File: config.mk
export PLATFORM = asap7
export DESIGN_NAME = video_capture
export DESIGN_NICKNAME = d
export VERILOG_FILES = /design/src/rtl/video_capture_pkg.sv /design/src/rtl/video_capture_crc.sv /design/src/rtl/video_capture.sv
export SDC_FILE = /design/constraint.sdc
export NUM_CORES = 1
export LEC_CHECK = 0
export BUFFER_PORTS_ARGS = -buffer_cell BUFx2_ASAP7_75t_R
export CORE_AREA = 1 1 20 20.2
export CORNER = BC
export CTS_BUF_LIST = BUFx4_ASAP7_75t_R
export DETAILED_ROUTE_END_ITERATION = 6
export DIE_AREA = 0 0 21 21.2
export GPL_TIMING_DRIVEN = 1
export HOLD_SLACK_MARGIN = 8.0
export MAX_ROUTING_LAYER = M5
export SLEW_MARGIN = 20
export SYNTH_ARGS = -nofsm -noshare
export SYNTH_HDL_FRONTEND = slang
export SYNTH_SLANG_ARGS = --single-unit
File: constraint.sdc
# times in ps, capacitances in fF
create_clock -name clk -period 240 [get_ports clk]
set_input_delay 72 -clock clk [delete_from_list [all_inputs] [get_ports clk]]
set_output_delay 72 -clock clk [all_outputs]
set_load 0.5 [all_outputs]
File: src/rtl/video_capture_pkg.sv
// video_capture_pkg: shared constants and types for the video capture block
// Holds register offsets, CTRL/STATUS bit positions, the FSM state encoding,
// the CRC-16-CCITT constants and a per-byte CRC helper.
package video_capture_pkg;

    typedef enum logic [1:0] {
        IDLE    = 2'd0,
        WAIT_VS = 2'd1,
        CAPTURE = 2'd2
    } state_t;

    localparam logic [1:0] REG_CTRL   = 2'd0;
    localparam logic [1:0] REG_STATUS = 2'd1;
    localparam logic [1:0] REG_FCNT   = 2'd2;
    localparam logic [1:0] REG_CRC    = 2'd3;

    localparam int CTRL_ARM  = 0;
    localparam int CTRL_CONT = 1;
    localparam int CTRL_CLR  = 2;

    localparam int ST_BUSY     = 0;
    localparam int ST_DONE     = 1;
    localparam int ST_ERR_LINE = 2;
    localparam int ST_ERR_OVR  = 3;

    localparam logic [15:0] CRC_POLY = 16'h1021;
    localparam logic [15:0] CRC_INIT = 16'hFFFF;

    // MSB-first CRC-16-CCITT update over one byte
    function automatic logic [15:0] crc16_byte(input logic [15:0] crc, input logic [7:0] b);
        logic [15:0] c;
        c = crc ^ {b, 8'h00};
        for (int i = 0; i < 8; i++)
            c = c[15] ? ({c[14:0], 1'b0} ^ CRC_POLY) : {c[14:0], 1'b0};
        return c;
    endfunction

endpackage

File: src/rtl/video_capture_crc.sv
// video_capture_crc: one-pixel-per-cycle CRC-16-CCITT accumulator
// Ports:
//   clk, rst_n : clock, asynchronous active-low reset (register resets to 0)
//   clr        : load CRC_INIT (start of a frame)
//   en         : fold data into the CRC, low byte first
//   data       : pixel value
//   crc        : current CRC value
module video_capture_crc
    import video_capture_pkg::*;
#(
    parameter int PIX_W = 8
) (
    input  logic             clk,
    input  logic             rst_n,
    input  logic             clr,
    input  logic             en,
    input  logic [PIX_W-1:0] data,
    output logic [15:0]      crc
);

    localparam int NB = (PIX_W + 7) / 8;

    logic [NB*8-1:0] padded;
    logic [15:0]     crc_nxt;

    always_comb begin
        padded = '0;
        padded[PIX_W-1:0] = data;
        crc_nxt = crc;
        for (int i = 0; i < NB; i++)
            crc_nxt = crc16_byte(crc_nxt, padded[i*8 +: 8]);
    end

    always_ff @(posedge clk or negedge rst_n) begin
        if (!rst_n)
            crc <= '0;
        else if (clr)
            crc <= CRC_INIT;
        else if (en)
            crc <= crc_nxt;
    end

endmodule

File: src/rtl/video_capture.sv
// video_capture: writes an incoming DE/HSYNC/VSYNC pixel stream into VRAM
// Ports:
//   clk, rst_n            : clock, asynchronous active-low reset
//   vid_de/hsync/vsync    : video timing (hsync is not used for addressing)
//   vid_data              : pixel, valid with vid_de
//   vram_we/addr/wdata    : VRAM write port, two cycles after the pixel input
//   sel, addr, we, qin    : local bus register access (addr[3:2] decoded)
//   qout                  : registered read data
// Optional feature: define VIDEO_CAPTURE_CRC_EN to add a per-frame CRC in register 3.
module video_capture
    import video_capture_pkg::*;
#(
    parameter int H_ACTIVE = 1280,
    parameter int V_ACTIVE = 720,
    parameter int PIX_W    = 8,
    parameter int VADDR_W  = 20,
    parameter int XLEN     = 32
) (
    input  logic               clk,
    input  logic               rst_n,
    input  logic               vid_de,
    input  logic               vid_hsync,
    input  logic               vid_vsync,
    input  logic [PIX_W-1:0]   vid_data,
    output logic               vram_we,
    output logic [VADDR_W-1:0] vram_addr,
    output logic [PIX_W-1:0]   vram_wdata,
    input  logic               sel,
    input  logic [XLEN-1:0]    addr,
    input  logic [2:0]         we,
    input  logic [XLEN-1:0]    qin,
    output logic [XLEN-1:0]    qout
);

    // x and y get one spare bit so overlong lines/frames stay distinguishable
    localparam int XW = $clog2(H_ACTIVE + 1) + 1;
    localparam int YW = $clog2(V_ACTIVE + 1) + 1;
    localparam logic [XW-1:0]      H_MAX  = XW'(H_ACTIVE);
    localparam logic [YW-1:0]      V_MAX  = YW'(V_ACTIVE);
    localparam logic [VADDR_W-1:0] H_STEP = VADDR_W'(H_ACTIVE);

    state_t state, state_nxt;

    logic               de_r, vs_r, de_q, vs_q;
    logic [PIX_W-1:0]   data_r;
    logic [XW-1:0]      x;
    logic [YW-1:0]      y;
    logic [VADDR_W-1:0] addr_cnt, line_base;
    logic               cont, done, err_line, err_ovr;
    logic [15:0]        frame_cnt, crc_val;
    logic [XLEN-1:0]    rdata;
    logic               reg_wr, reg_rd, ctrl_wr, arm, clr;
    logic               de_fall, vs_fall, vs_rise, cap, ovr_px, wr_px, frame_end;
    logic               unused_ok;

    assign unused_ok = ^{vid_hsync, addr[XLEN-1:4], addr[1:0], qin[XLEN-1:3]};

    assign reg_wr  = sel && we != '0;
    assign reg_rd  = sel && we == '0;
    assign ctrl_wr = reg_wr && addr[3:2] == REG_CTRL;
    assign arm     = ctrl_wr && qin[CTRL_ARM];
    assign clr     = ctrl_wr && qin[CTRL_CLR];

    assign de_fall   = de_q && !de_r;
    assign vs_fall   = vs_q && !vs_r;
    assign vs_rise   = !vs_q && vs_r;
    assign cap       = state == CAPTURE;
    assign ovr_px    = cap && de_r && (x >= H_MAX || y >= V_MAX);
    assign wr_px     = cap && de_r && !ovr_px;
    assign frame_end = cap && vs_rise;

    always_comb begin
        state_nxt = state;
        if (state == IDLE && arm)
            state_nxt = WAIT_VS;
        else if (state == WAIT_VS && vs_fall)
            state_nxt = CAPTURE;
        else if (frame_end)
            state_nxt = cont ? WAIT_VS : IDLE;
    end

    always_ff @(posedge clk or negedge rst_n) begin
        if (!rst_n)
            state <= IDLE;
        else
            state <= state_nxt;
    end

    // input register plus a delayed copy for edge detection
    always_ff @(posedge clk or negedge rst_n) begin
        if (!rst_n) begin
            de_r   <= 1'b0;
            vs_r   <= 1'b0;
            de_q   <= 1'b0;
            vs_q   <= 1'b0;
            data_r <= '0;
        end else begin
            de_r   <= vid_de;
            vs_r   <= vid_vsync;
            de_q   <= de_r;
            vs_q   <= vs_r;
            data_r <= vid_data;
        end
    end

    // counters are held at zero outside CAPTURE, so every capture starts at 0;
    // at each line end the address realigns to the accumulated line base
    always_ff @(posedge clk or negedge rst_n) begin
        if (!rst_n) begin
            vram_we    <= 1'b0;
            vram_addr  <= '0;
            vram_wdata <= '0;
            x          <= '0;
            y          <= '0;
            addr_cnt   <= '0;
            line_base  <= '0;
        end else begin
            vram_we <= wr_px;
            if (wr_px) begin
                vram_addr  <= addr_cnt;
                vram_wdata <= data_r;
            end
            if (!cap) begin
                x         <= '0;
                y         <= '0;
                addr_cnt  <= '0;
                line_base <= '0;
            end else if (de_fall) begin
                x         <= '0;
                y         <= y + YW'(y != '1);
                line_base <= line_base + H_STEP;
                addr_cnt  <= line_base + H_STEP;
            end else if (de_r) begin
                x        <= x + XW'(x != '1);
                addr_cnt <= addr_cnt + 1'b1;
            end
        end
    end

    // status events are applied after CLR so a same-cycle event wins
    always_ff @(posedge clk or negedge rst_n) begin
        if (!rst_n) begin
            cont      <= 1'b0;
            done      <= 1'b0;
            err_line  <= 1'b0;
            err_ovr   <= 1'b0;
            frame_cnt <= '0;
        end else begin
            if (ctrl_wr)
                cont <= qin[CTRL_CONT];
            if (clr) begin
                done      <= 1'b0;
                err_line  <= 1'b0;
                err_ovr   <= 1'b0;
                frame_cnt <= '0;
            end
            if (frame_end) begin
                done      <= 1'b1;
                frame_cnt <= frame_cnt + 1'b1;
            end
            if (cap && de_fall && x != H_MAX)
                err_line <= 1'b1;
            if (ovr_px)
                err_ovr <= 1'b1;
        end
    end

`ifdef VIDEO_CAPTURE_CRC_EN
    video_capture_crc #(.PIX_W(PIX_W)) u_crc (
        .clk   (clk),
        .rst_n (rst_n),
        .clr   (state == WAIT_VS && vs_fall),
        .en    (wr_px),
        .data  (data_r),
        .crc   (crc_val)
    );
`else
    assign crc_val = '0;
`endif

    always_comb begin
        rdata = '0;
        case (addr[3:2])
            REG_CTRL:   rdata[CTRL_CONT] = cont;
            REG_STATUS: begin
                rdata[ST_BUSY]     = state != IDLE;
                rdata[ST_DONE]     = done;
                rdata[ST_ERR_LINE] = err_line;
                rdata[ST_ERR_OVR]  = err_ovr;
            end
            REG_FCNT:   rdata[15:0] = frame_cnt;
            default:    rdata[15:0] = crc_val;
        endcase
    end

    always_ff @(posedge clk or negedge rst_n) begin
        if (!rst_n)
            qout <= '0;
        else if (reg_rd)
            qout <= rdata;
    end

endmodule

# [After elaboration in Yosys (flattened, before gate mapping)]
# Cells that the tools add are included.
[totals] regBits=142 elab_cells=89 in_bits=81 out_inout_bits=61
[op_classes] muxes=24 magnitude_cmp=2 eq_ne=9 reduce_logical=30 addsub=5
[ops] op="$mux 20" n=5
[ops] op="$mux 12" n=4
[ops] op="$mux 16" n=2
[ops] op="$mux 11" n=2
[ops] op="$add 20x1->20 const B" n=1
[ops] op="$add 20x11->20 const B" n=1
[ops] op="$add 16x1->16 const B" n=1
[ops] op="$logic_and 1x1->1" n=16
[ops] op="$add 12x1->12" n=1
[ops] op="$ge 12x11->1 const B" n=1
[ops] op="$ne 12x11->1 const B" n=1
[ops] op="$ne 12x12->1 const B" n=1
[ops] op="$add 11x1->11" n=1
[ops] op="$ge 11x10->1 const B" n=1
[ops] op="$ne 11x11->1 const B" n=1
[ops] op="$reduce_bool 2->1" n=4
[ops] op="$mux 2" n=3
[ops] op="$reduce_bool 3->1" n=2
[ops] op="$mux 1" n=5
[ops] op="$eq 2x1->1 const B" n=2
[ops] op="$eq 2x2->1 const B" n=2
[ops] op="$logic_not 1->1" n=4
[ops] op="$logic_not 2->1" n=2
[ops] op="$pmux 2 s2" n=1
[ops] op="6 further kinds" n=6

# [Longest topological paths before layout]
# Gate-level depths: netlist of run 1.
[depth] depth_word=6 mapped_depth=8 depth_no_buf=5

# [Worst setup path after synthesis of run 1]
# Ideal clock, no wire load.
[synth_path] path_type="reg-to-reg" from="reg frame_cnt[0]" to="reg frame_cnt[14]" synth_period_minus_slack_ps=226.5 stages_incl_launch_ff=6 t_arrival_ps=221.2 path_slack_ps=13.5 path_cell_list="DFFASRHQNx1 -> OR5x1 -> OR5x1 -> OR5x1 -> OA211x2 -> AO21x2"
[synth_via] elab_chain_len=2
[synth_rtl] item="from (decl)" line_no="video_capture.sv:50" source="logic [15:0] frame_cnt, crc_val;"
[synth_rtl] item="from (signal assigned)" line_no="video_capture.sv:159" source="frame_cnt <= frame_cnt + 1'b1;"
[synth_rtl] item="$add 16x1->16" line_no="video_capture.sv:159"
[synth_rtl] item="$mux 16" line_no="video_capture.sv:157" source="if (frame_end) begin"
# Every way passes these cells.
# A chain may end at the register's enable or synchronous reset.

# [Final worst setup path of run 1]
[layout_path] from="reg de_r" to="reg addr_cnt[12]"
[layout_via] elab_chain_len=4
[layout_rtl] item="from (decl)" line_no="video_capture.sv:44" source="logic de_r, vs_r, de_q, vs_q;"
[layout_rtl] item="from (signal assigned)" line_no="video_capture.sv:98" source="de_r <= vid_de;"
[layout_rtl] item="$logic_not 1->1" line_no="video_capture.sv:64" source="assign de_fall = de_q && !de_r;"
[layout_rtl] item="$logic_and 1x1->1" line_no="video_capture.sv:64"
[layout_rtl] item="$mux 20" line_no="video_capture.sv:128" source="end else if (de_fall) begin"
[layout_rtl] item="$mux 20" line_no="video_capture.sv:123" source="if (!cap) begin"
[layout_rtl] item="to (signal assigned)" line_no="video_capture.sv:132" source="addr_cnt <= line_base + H_STEP;"
[layout_rtl] item="to (signal assigned)" line_no="video_capture.sv:135" source="addr_cnt <= addr_cnt + 1'b1;"
[layout_rtl] item="to (decl)" line_no="video_capture.sv:48" source="logic [VADDR_W-1:0] addr_cnt, line_base;"
# Several ways; a longest one is shown, not always the timed one.

==> out/results.ini, run 1 <==
[sta]
hold_ws_ps = 16.72
fin_worst_skew_ps = 5.275
finalWorstSetupSlack_ps = 9.462
slew_headroom_pct = 75.04
setup_viol = 0
rsz0062_at_grt = no
setup_tns_ps = 0
period_share_pct = 96.06
hold_viol_final = 0
drv_slew = 0
tightest_slew_ps = 79.88
fmax_ghz = 4.338
min_period_ps = 230.5

[clock_network]
clk_pin_slew_ps = 19
ctsResizeCount = 0
cts_root_buf = BUFx4
clock_path_buffers = 2
postCtsSetupRepairBufs = 0
cts_tree = done
h-tree-depth = 4
cts_buffers = 17
postCtsHoldBufs = 2
cts_sinks = 134
clkLatencyLatePin_ps = 58

[power]
leakage_nw = 55.12
peakVddDrop_mv = 4.834
power_density_nw_per_um2 = 17540
design_power_total_w = 0.002096

[floorplan]
die_w_um = 21
pin_count = 142
coreArea_sq_um = 358.2
die_h_um = 21.20
rows = 70
die-area_sq_um = 445.2
start_util_pct = 27.90

[logic_synthesis]
syn_avg_cell_area_sq_um = 0.1492
yosysSeqAreaShare_pct = 50.82
yosys_warnings = 1
syn_area_sq_um = 99.95
synth_cell_types = 38
syn_inst = 670
ys_seq_elements = 134

[finish]
fillers = 1702
area_growth_pct = 19.58
antenna_cells = 0
drive_gt1_share_pct = 29.37
nets = 984

[setup_path]
cp_slowest_cell = DFFASRHQNx1
path_buf_inv = 1
cp_data_required_time_ps = 283
crit_top_cell = NAND2x1
worstSetupPathType = reg2reg
cpLargestDelayFamily = simple AND/OR/NAND/NOR gates
start_kind = register
cp_max_fo = 12
crit_chain = BUFx3, NAND2x1, NAND2x1, AO32x1, AOI21x1
max_stage_delay_ps = 62
arrival_ps = 273
endpoint_kind = register

[drt]
wirelength_um = 1852
drtPass1Iterations = 3
vias = 6813
drtIter0Drc = 91
via_per_inst = 6.452
drc = 0
final_antenna_net_count = 0
routedWlPerCell_um = 1.754

[hold_path]
worst_hold_path_type = in2async

[global_routing]
first_global_vias = 6287
grt-ovfl-total = 0
grt_pass1_wl_um = 3055
grt_usage_pct = 6.853
grt_max_degree = 36

[run_status]
status = finished, final reports clean

[place]
preCtsSetupSlack_ps = 16.10
place_hpwl_um = 1370
place.gp.congestion = 0.5792
portBuffers = 65

[job]
drv_cap = 0

-- per-layer routing --
layer	wire, um	GRT usage [%]	vias to the layer above
M1	-	-	2596
M2	751	12.08	3879
M3	918	10.36	276
M4	131	1.775	62
M5	50	1.605	0
M6	0	-	0
M7	0	-	-
-- cell usage after synthesis --
master,instances,share of area [%]
NOR2x1,9,0.79
AO211x2,1,0.23
AOI21x1,11,1.3
OR3x1,56,4.9
OA31x2,2,0.44
AO222x2,1,0.18
AND2x2,23,2.0
OR3x4,1,0.13
AO21x2,1,0.10
DFFASRHQNx1,134,51
AO32x1,8,0.93
NAND3x1,1,0.16
OR2x2,12,1.1
INVx2,1,0.058
TIEHIx1,1,0.044
BUFx3,3,0.26
BUFx2,41,3.0
TIELOx1,1,0.044
OA211x2,16,1.9
AO22x1,3,0.39
AND4x1,4,0.41
AO21x1,28,2.5
OR2x4,1,0.12
NAND2x1,46,4.0
OR4x1,17,1.7
AND3x1,27,2.4
OA21x2,46,4.7
XNOR2x2,5,0.80
AO31x2,1,0.23
OAI22x1,2,0.29
NOR3x1,5,0.80
OAI21x1,44,5.1
AND5x1,3,0.35
XOR2x2,14,2.2
INVx1,85,3.7
XNOR2x1,1,0.18
OR4x2,2,0.23
OR5x1,13,1.5
-- cells by family (layout without fill, tap and decap cells) --
logic type | after synthesis | after routing | share of synthesized area (%)
xor gates and xnor gates | 20 | 20 | 3.224
AOI/OAI and AO/OA | 164 | 164 | 18.23
buffers and inverters | 130 | 228 | 7.031
and+or+nand+nor | 220 | 220 | 20.60
DFF | 134 | 134 | 50.82
other | 2 | 150 | 0.08753
-- metrics by stage --
| step | instances | area [sq um] | util (%) |
|---|---|---|---|
| finish | 1056 | 119.5 | 33.36 |
| global route | 1056 | 119.5 | 33.36 |
| CTS | 1048 | 118.9 | 33.20 |
| detailed placement | 1014 | 115.4 | 32.20 |
| global placement | 1014 | 115.4 | 32.20 |
| floorplan | 818 | 106.4 | - |
-- flip-flops by register name, summed over array words and instances (netlist names) --
signal	flops
addr_cnt	20
cont	1
data_r	8
de_q	1
de_r	1
done	1
err_line	1
err_ovr	1
frame_cnt	16
line_base	12
qout	16
state	2
vram_addr	20
vram_wdata	8
vram_we	1
vs_q	1
vs_r	1
x	12
y	11
-- layout by cell type (no fill, tap or decap), types with 12 or more instances in the layout --
cell,n
TIEHIx1,134
OA211x2,16
BUFx3,31
XOR2x2,14
OA21x2,46
NAND2x1,46
TIELOx1,16
OR4x1,17
DFFASRHQNx1,134
AND2x2,23
AND3x1,27
INVx1,85
OAI21x1,44
OR5x1,13
AO21x1,28
BUFx2,74
BUFx4,17
OR3x1,56
OR2x2,12
-- worst paths after layout --
check,to,depth (start not counted),from,slack (ps)
setup / recovery,addr_cnt[12],5,de_r,9
hold / removal,vs_r,1,rst_n,17
hold reg to reg,done,1,done,37
min in group clk,vs_r,2,vid_vsync,24
max in group asynchronous,line_base[11],2,rst_n,161
setup reg to reg,addr_cnt[12],5,de_r,9
-- area by class of cell --
class	instances	area, sq um	area share, %
Multi-Input combinational cell	404	42.03	35.17
Sequential cell	134	50.80	42.50
Timing Repair Buffer	110	8.835	7.393
Clock buffer	17	1.735	1.452
Tap cell	140	4.082	3.416
Inverter	86	3.776	3.160
Clock inverter	15	1.691	1.415
Tie cell	150	6.561	5.490
-- where the power goes --
part           switching, W  leakage [nW]  internal (W)  total (W)
Combinational      0.000340          38.6      0.000338   0.000678
Clock              0.000350          2.23      0.000206   0.000556
Sequential        0.0000649          14.3      0.000797   0.000862
-- worst reg2reg max path, stage delays in order, from the launching register on --
cell,delay [ps]
DFFASRHQNx1,62
BUFx3,32
NAND2x1,41
NAND2x1,35
AO32x1,36
AOI21x1,10
Power figures use the tool's default switching activity.
==> run 2: changes to the inputs <==
==> constraint.sdc (replaced) <==
# times in ps, capacitances in fF
create_clock -name clk -period 195 [get_ports clk]
set_input_delay 58.5 -clock clk [delete_from_list [all_inputs] [get_ports clk]]
set_output_delay 58.5 -clock clk [all_outputs]
set_load 0.5 [all_outputs]
==> out/results.ini, run 2 (synthesized netlist as in run 1, its figures left out) <==
[run_status]
status = complete, but fails checks
failed_checks = setup timing

[setup_path]
path_buf_inv = 1
cp_data_required_time_ps = 236
max_stage_delay_ps = 45
cp_max_fo = 6
endpoint_kind = register
crit_chain = OR4x2, OR4x1, BUFx3, OR3x1, AO32x1, OAI21x1
arrival_ps = 251
start_kind = register
worstSetupPathType = reg2reg
cp_slowest_cell = DFFASRHQNx1
cpLargestDelayFamily = simple AND/OR/NAND/NOR gates

[global_routing]
grt-ovfl-total = 0
grt_max_degree = 33
grt_usage_pct = 7.314
grt_pass1_wl_um = 3278
first_global_vias = 6694

[power]
design_power_total_w = 0.002617
leakage_nw = 69.60
power_density_nw_per_um2 = 20350
peakVddDrop_mv = 5.029

[sta]
rsz0062_at_grt = yes
drv_slew = 0
hold_viol_final = 0
period_share_pct = 107.9
slew_headroom_pct = 80.59
tightest_slew_ps = 62.11
fin_worst_skew_ps = 4.256
min_period_ps = 210.4
finalWorstSetupSlack_ps = -15.40
fmax_ghz = 4.753
setup_viol = 12

[drt]
wirelength_um = 2011
drtPass1Iterations = 4
routedWlPerCell_um = 1.743
final_antenna_net_count = 0
via_per_inst = 6.315
vias = 7288
drtIter0Drc = 148
drc = 0

[floorplan]
pin_count = 142
rows = 70
die_w_um = 21
start_util_pct = 27.90
die-area_sq_um = 445.2
die_h_um = 21.20
coreArea_sq_um = 358.2

[finish]
nets = 1084
final_cell_count_no_fill = 1154
final_core_util_pct = 35.90
reg_top3 = addr_cnt (20), vram_addr (20)
area_growth_pct = 28.68
antenna_cells = 0
layout_common_cells = 134 x DFFASRHQNx1, 134 x TIEHIx1, 112 x BUFx3
drive_gt1_share_pct = 37.18

[clock_network]
cts_tree = done
cts_sinks = 134
cts_buffers = 17
clkLatencyLatePin_ps = 57
clock_path_buffers = 2
clk_pin_slew_ps = 20
cts_root_buf = BUFx4
h-tree-depth = 4

[job]
drv_cap = 0

[place]
place.gp.congestion = 0.6256
placedCellCount = 1087
portBuffers = 65
place_hpwl_um = 1507

[hold_path]
worst_hold_path_type = in2reg

run 2: what timing repair did:
action                                 4_1_cts  5_1_grt
gates cloned                                 0        1
setup buffers                                2       15
endpoints found under the hold margin       24        8
resized for setup                            2       18
setup endpoints to repair                   24       43
pin swaps                                    8       24
hold buffers                                11        8
run 2: per-layer routing:
layer	track usage (%)	routed length (um)	up-vias
M1	-	-	2795
M7	-	0	-
M4	1.748	138	65
M6	-	0	0
M5	1.371	43	0
M2	13.19	822	4087
M3	11.18	1006	341
run 2: cell type report:
type / instances / area (sq um)
clock buffer: 17 / 1.735
clock inverter: 13 / 1.021
inverter: 86 / 3.805
tap: 140 / 4.082
sequential: 134 / 50.80
fill: 1694 / 229.6
tie: 150 / 6.561
multi-input combinational: 404 / 42.46
timing repair buffer: 210 / 18.15
run 2: power by group:
part           switching [W]  leakage [nW]  total (W)  internal, W
clock               0.000402          2.01   0.000645     0.000242
combinational       0.000439          53.3   0.000914     0.000474
sequential         0.0000767          14.3    0.00106     0.000982
run 2: worst paths after layout:
path,startpoint,depth (start not counted),slack [ps],endpoint
worst max-delay path,addr_cnt[2],6,-15,addr_cnt[16]
worst min-delay path,vid_data[7],2,13,data_r[7]
worst max register to register,addr_cnt[2],6,-15,addr_cnt[16]
worst min register to register,done,1,38,done
max in group asynchronous,rst_n,3,119,qout[9]
min in group asynchronous,rst_n,2,16,line_base[9]
run 2: through the flow:
stage / setup WS [ps] / instance area [sq um] / hold slack, ps / TNS [ps]
final: -15.40 / 128.6 / 12.59 / -97.57
after global routing: -21.51 / 128.6 / 8.135 / -209.3
after CTS: -15.59 / 126.0 / 8.008 / -90.72
after detailed placement: -11.96 / 122.2 / 38.06 / -56.99
after global placement: -12.03 / 122.2 / 37.97 / -52.33
after floorplan: -24.29 / 107.0 / 36.35 / -157.2
run 2: worst reg2reg max path, stage delays in order (launching register included):
cell	delay, ps
DFFASRHQNx1	45
OR4x2	40
OR4x1	40
BUFx3	21
OR3x1	19
AO32x1	23
OAI21x1	7
==> run 3: changes to the inputs <==
--- a/config.mk
+++ b/config.mk
@@ -5,15 +5,19 @@
 export SDC_FILE = /design/constraint.sdc
 export NUM_CORES = 1
 export LEC_CHECK = 0
+export ABC_AREA = 1
 export BUFFER_PORTS_ARGS = -buffer_cell BUFx2_ASAP7_75t_R
-export CORE_AREA = 1 1 20 20.2
+export CELL_PAD_IN_SITES_DETAIL_PLACEMENT = 1
+export CELL_PAD_IN_SITES_GLOBAL_PLACEMENT = 1
+export CORE_AREA = 1 1 20.6 20.8
 export CORNER = BC
 export CTS_BUF_LIST = BUFx4_ASAP7_75t_R
 export DETAILED_ROUTE_END_ITERATION = 6
-export DIE_AREA = 0 0 21 21.2
+export DIE_AREA = 0 0 21.6 21.8
 export GPL_TIMING_DRIVEN = 1
 export HOLD_SLACK_MARGIN = 8.0
 export MAX_ROUTING_LAYER = M5
+export PLACE_DENSITY_LB_ADDON = 0.1
 export SLEW_MARGIN = 20
 export SYNTH_ARGS = -nofsm -noshare
 export SYNTH_HDL_FRONTEND = slang
==> out/results.ini, run 3 <==
[run_status]
status = complete, but fails checks
failed_checks = setup timing

[floorplan]
coreArea_sq_um = 385.3
die_w_um = 21.60
die_h_um = 21.80
rows = 73
die-area_sq_um = 470.9
pin_count = 142
start_util_pct = 27.40

[drt]
drtPass1Iterations = 4
via_per_inst = 5.928
routedWlPerCell_um = 1.919
drc = 0
vias = 7481
wirelength_um = 2422
final_antenna_net_count = 0
drtIter0Drc = 76

[power]
leakage_nw = 73.03
internal_power_w = 0.001619
design_power_total_w = 0.002690
seqPwrFrac_pct = 36.4
peakVddDrop_mv = 6.016
power_frac_clock_pct = 25.1
combPwrFrac_pct = 38.6
p_switching_w = 0.001072
switching_share_pct = 39.84
power_density_nw_per_um2 = 19640

[sta]
hold_viol_final = 0
setup_tns_ps = -12.57
slew_headroom_pct = 71.03
hold_ws_ps = 22.22
tightest_slew_ps = 92.71
min_period_ps = 198.2
fin_worst_skew_ps = 4.762
drv_slew = 0
period_share_pct = 101.6
fmax_ghz = 5.045
rsz0062_at_grt = yes
finalWorstSetupSlack_ps = -3.216
setup_viol = 9

[logic_synthesis]
syn_area_sq_um = 105.6
syn_inst = 750
ys_seq_elements = 134
synth_cell_types = 42
synthTopCellsByCount = 134 x DFFASRHQNx1, 131 x INVx1, 89 x NOR2x1
syn_avg_cell_area_sq_um = 0.1408
yosys.area.top_type = DFFASRHQNx1
async_reset_ff_share_pct = 100.0
yosysTopAreaCellShare_pct = 48.11
yosysSeqAreaShare_pct = 48.11
yosys_warnings = 1
ys.flop_type = DFFASRHQNx1
yosys-top-cells-area = DFFASRHQNx1 48%, NOR2x1 7.4%, AO21x1 6.0%
synth.most_common_cell = DFFASRHQNx1

[finish]
seq_area_sq_um = 50.80
area_growth_pct = 29.74
reg_top3 = addr_cnt (20), vram_addr (20)
layout_common_cells = 134 x DFFASRHQNx1, 134 x TIEHIx1, 125 x INVx1
drive_gt1_share_pct = 32.08
multi_input_area_sq_um = 46.54
antenna_cells = 0
fillers = 2299
nets = 1184

[global_routing]
grt_usage_pct = 8.296
grt_max_degree = 43
first_global_vias = 7268
grt-ovfl-total = 0
grt_pass1_wl_um = 3759

[setup_path]
arrival_ps = 242
start_kind = register
worstSetupPathType = reg2reg
r2r_setup_slack_ps = -3
endpoint_kind = register
cp_data_required_time_ps = 239
cp_max_fo = 8

[job]
drv_cap = 0

[place]
place_hpwl_um = 1799
place.gp.congestion = 0.5658
portBuffers = 65

[clock_network]
clkLatencyLatePin_ps = 58
cts_tree = done
cts_root_buf = BUFx4
cts_buffers = 17
clk_pin_slew_ps = 18
cts_sinks = 134
h-tree-depth = 4
clock_path_buffers = 2

[hold_path]
worst_hold_path_type = in2reg

## run 3: changes by cell type after synthesis, moves of 14 or more
cell     before  now
AO21x1       28   72
AOI21x1      11   26
INVx1        85  131
NOR2x1        9   89
OA21x2       46   21
OAI21x1      44   30
OAI22x1       2   17
OR3x1        56    4
## run 3: path summary, 6_finish.rpt
kind / from / to / depth (start not counted)
min in group asynchronous: rst_n / qout[12] / 3
hold reg to reg: frame_cnt[14] / frame_cnt[14] / 1
setup reg to reg: x[8] / vram_addr[13] / 7
max in group asynchronous: rst_n / addr_cnt[16] / 3
setup / recovery: x[8] / vram_addr[13] / 7
hold / removal: vid_de / de_r / 3
## run 3: area by class of cell
class                   count  share of cell area, %
clock inverters            14                 0.7556
multi-input cells         439                  33.97
inverters                 136                  4.523
tie cells                 150                  4.789
flip-flops and latches    134                  37.08
clock buffers              18                  1.341
well taps                 146                  3.108
repair buffers            225                  14.43
## run 3: cells by family after synthesis
logic type,Yosys count,synth area share [%]
AO/OA/AOI/OAI,188,19.43
XOR/XNOR,8,1.215
buffers and inverters,177,9.072
flip-flops,134,48.11
other,2,0.08285
AND/OR/NAND/NOR,241,22.09
## run 3: power by group through the flow
stage / clock [W] / combinational (W) / sequential (W)
6_report: 0.000675 / 0.00104 / 0.000978
5_1_grt: 0.000734 / 0.00110 / 0.000986
4_1_cts: 0.000705 / 0.00101 / 0.000980
3_5_place_dp: 0 / 0.000973 / 0.00100
3_3_place_gp: 0 / 0.000969 / 0.00100
2_1_floorplan: 0 / 0.000644 / 0.00101
## run 3: what timing repair did
action / CTS / global route
setup endpoints to repair: 36 / 62
setup buffers: 12 / 21
pin swaps: 15 / 35
endpoints found under the hold margin: 16 / 1
gates resized for setup: 6 / 25
gates cloned: 3 / 3
hold buffers: 22 / 1
## run 3: through the flow
| stage | utilization [%] | setup WS, ps | cell area (sq um) | instances |
|---|---|---|---|---|
| detailed placement | 33.11 | -5.811 | 127.6 | 1169 |
| global route | 35.56 | -11.88 | 137.0 | 1262 |
| finish | 35.56 | -3.216 | 137.0 | 1262 |
| CTS | 34.69 | -3.333 | 133.6 | 1238 |
| floorplan | - | -12.73 | 112.1 | 898 |
| global placement | 33.11 | -5.674 | 127.6 | 1169 |
## run 3: metal layers
layer	global-route usage (%)	up-vias	wire length, um
M6	-	0	0
M5	1.927	0	63
M3	12.37	179	1148
M1	-	2961	-
M4	1.638	57	99
M7	-	-	0
M2	15.28	4284	1110
## run 3: worst max-delay path, stage by stage, from the launching register on
cell and delay [ps]:
DFFASRHQNx1 51, BUFx3 19, OA211x2 22, AND3x4 22, NAND2x2 17, BUFx6f 21, BUFx6f 15, AO21x1 13
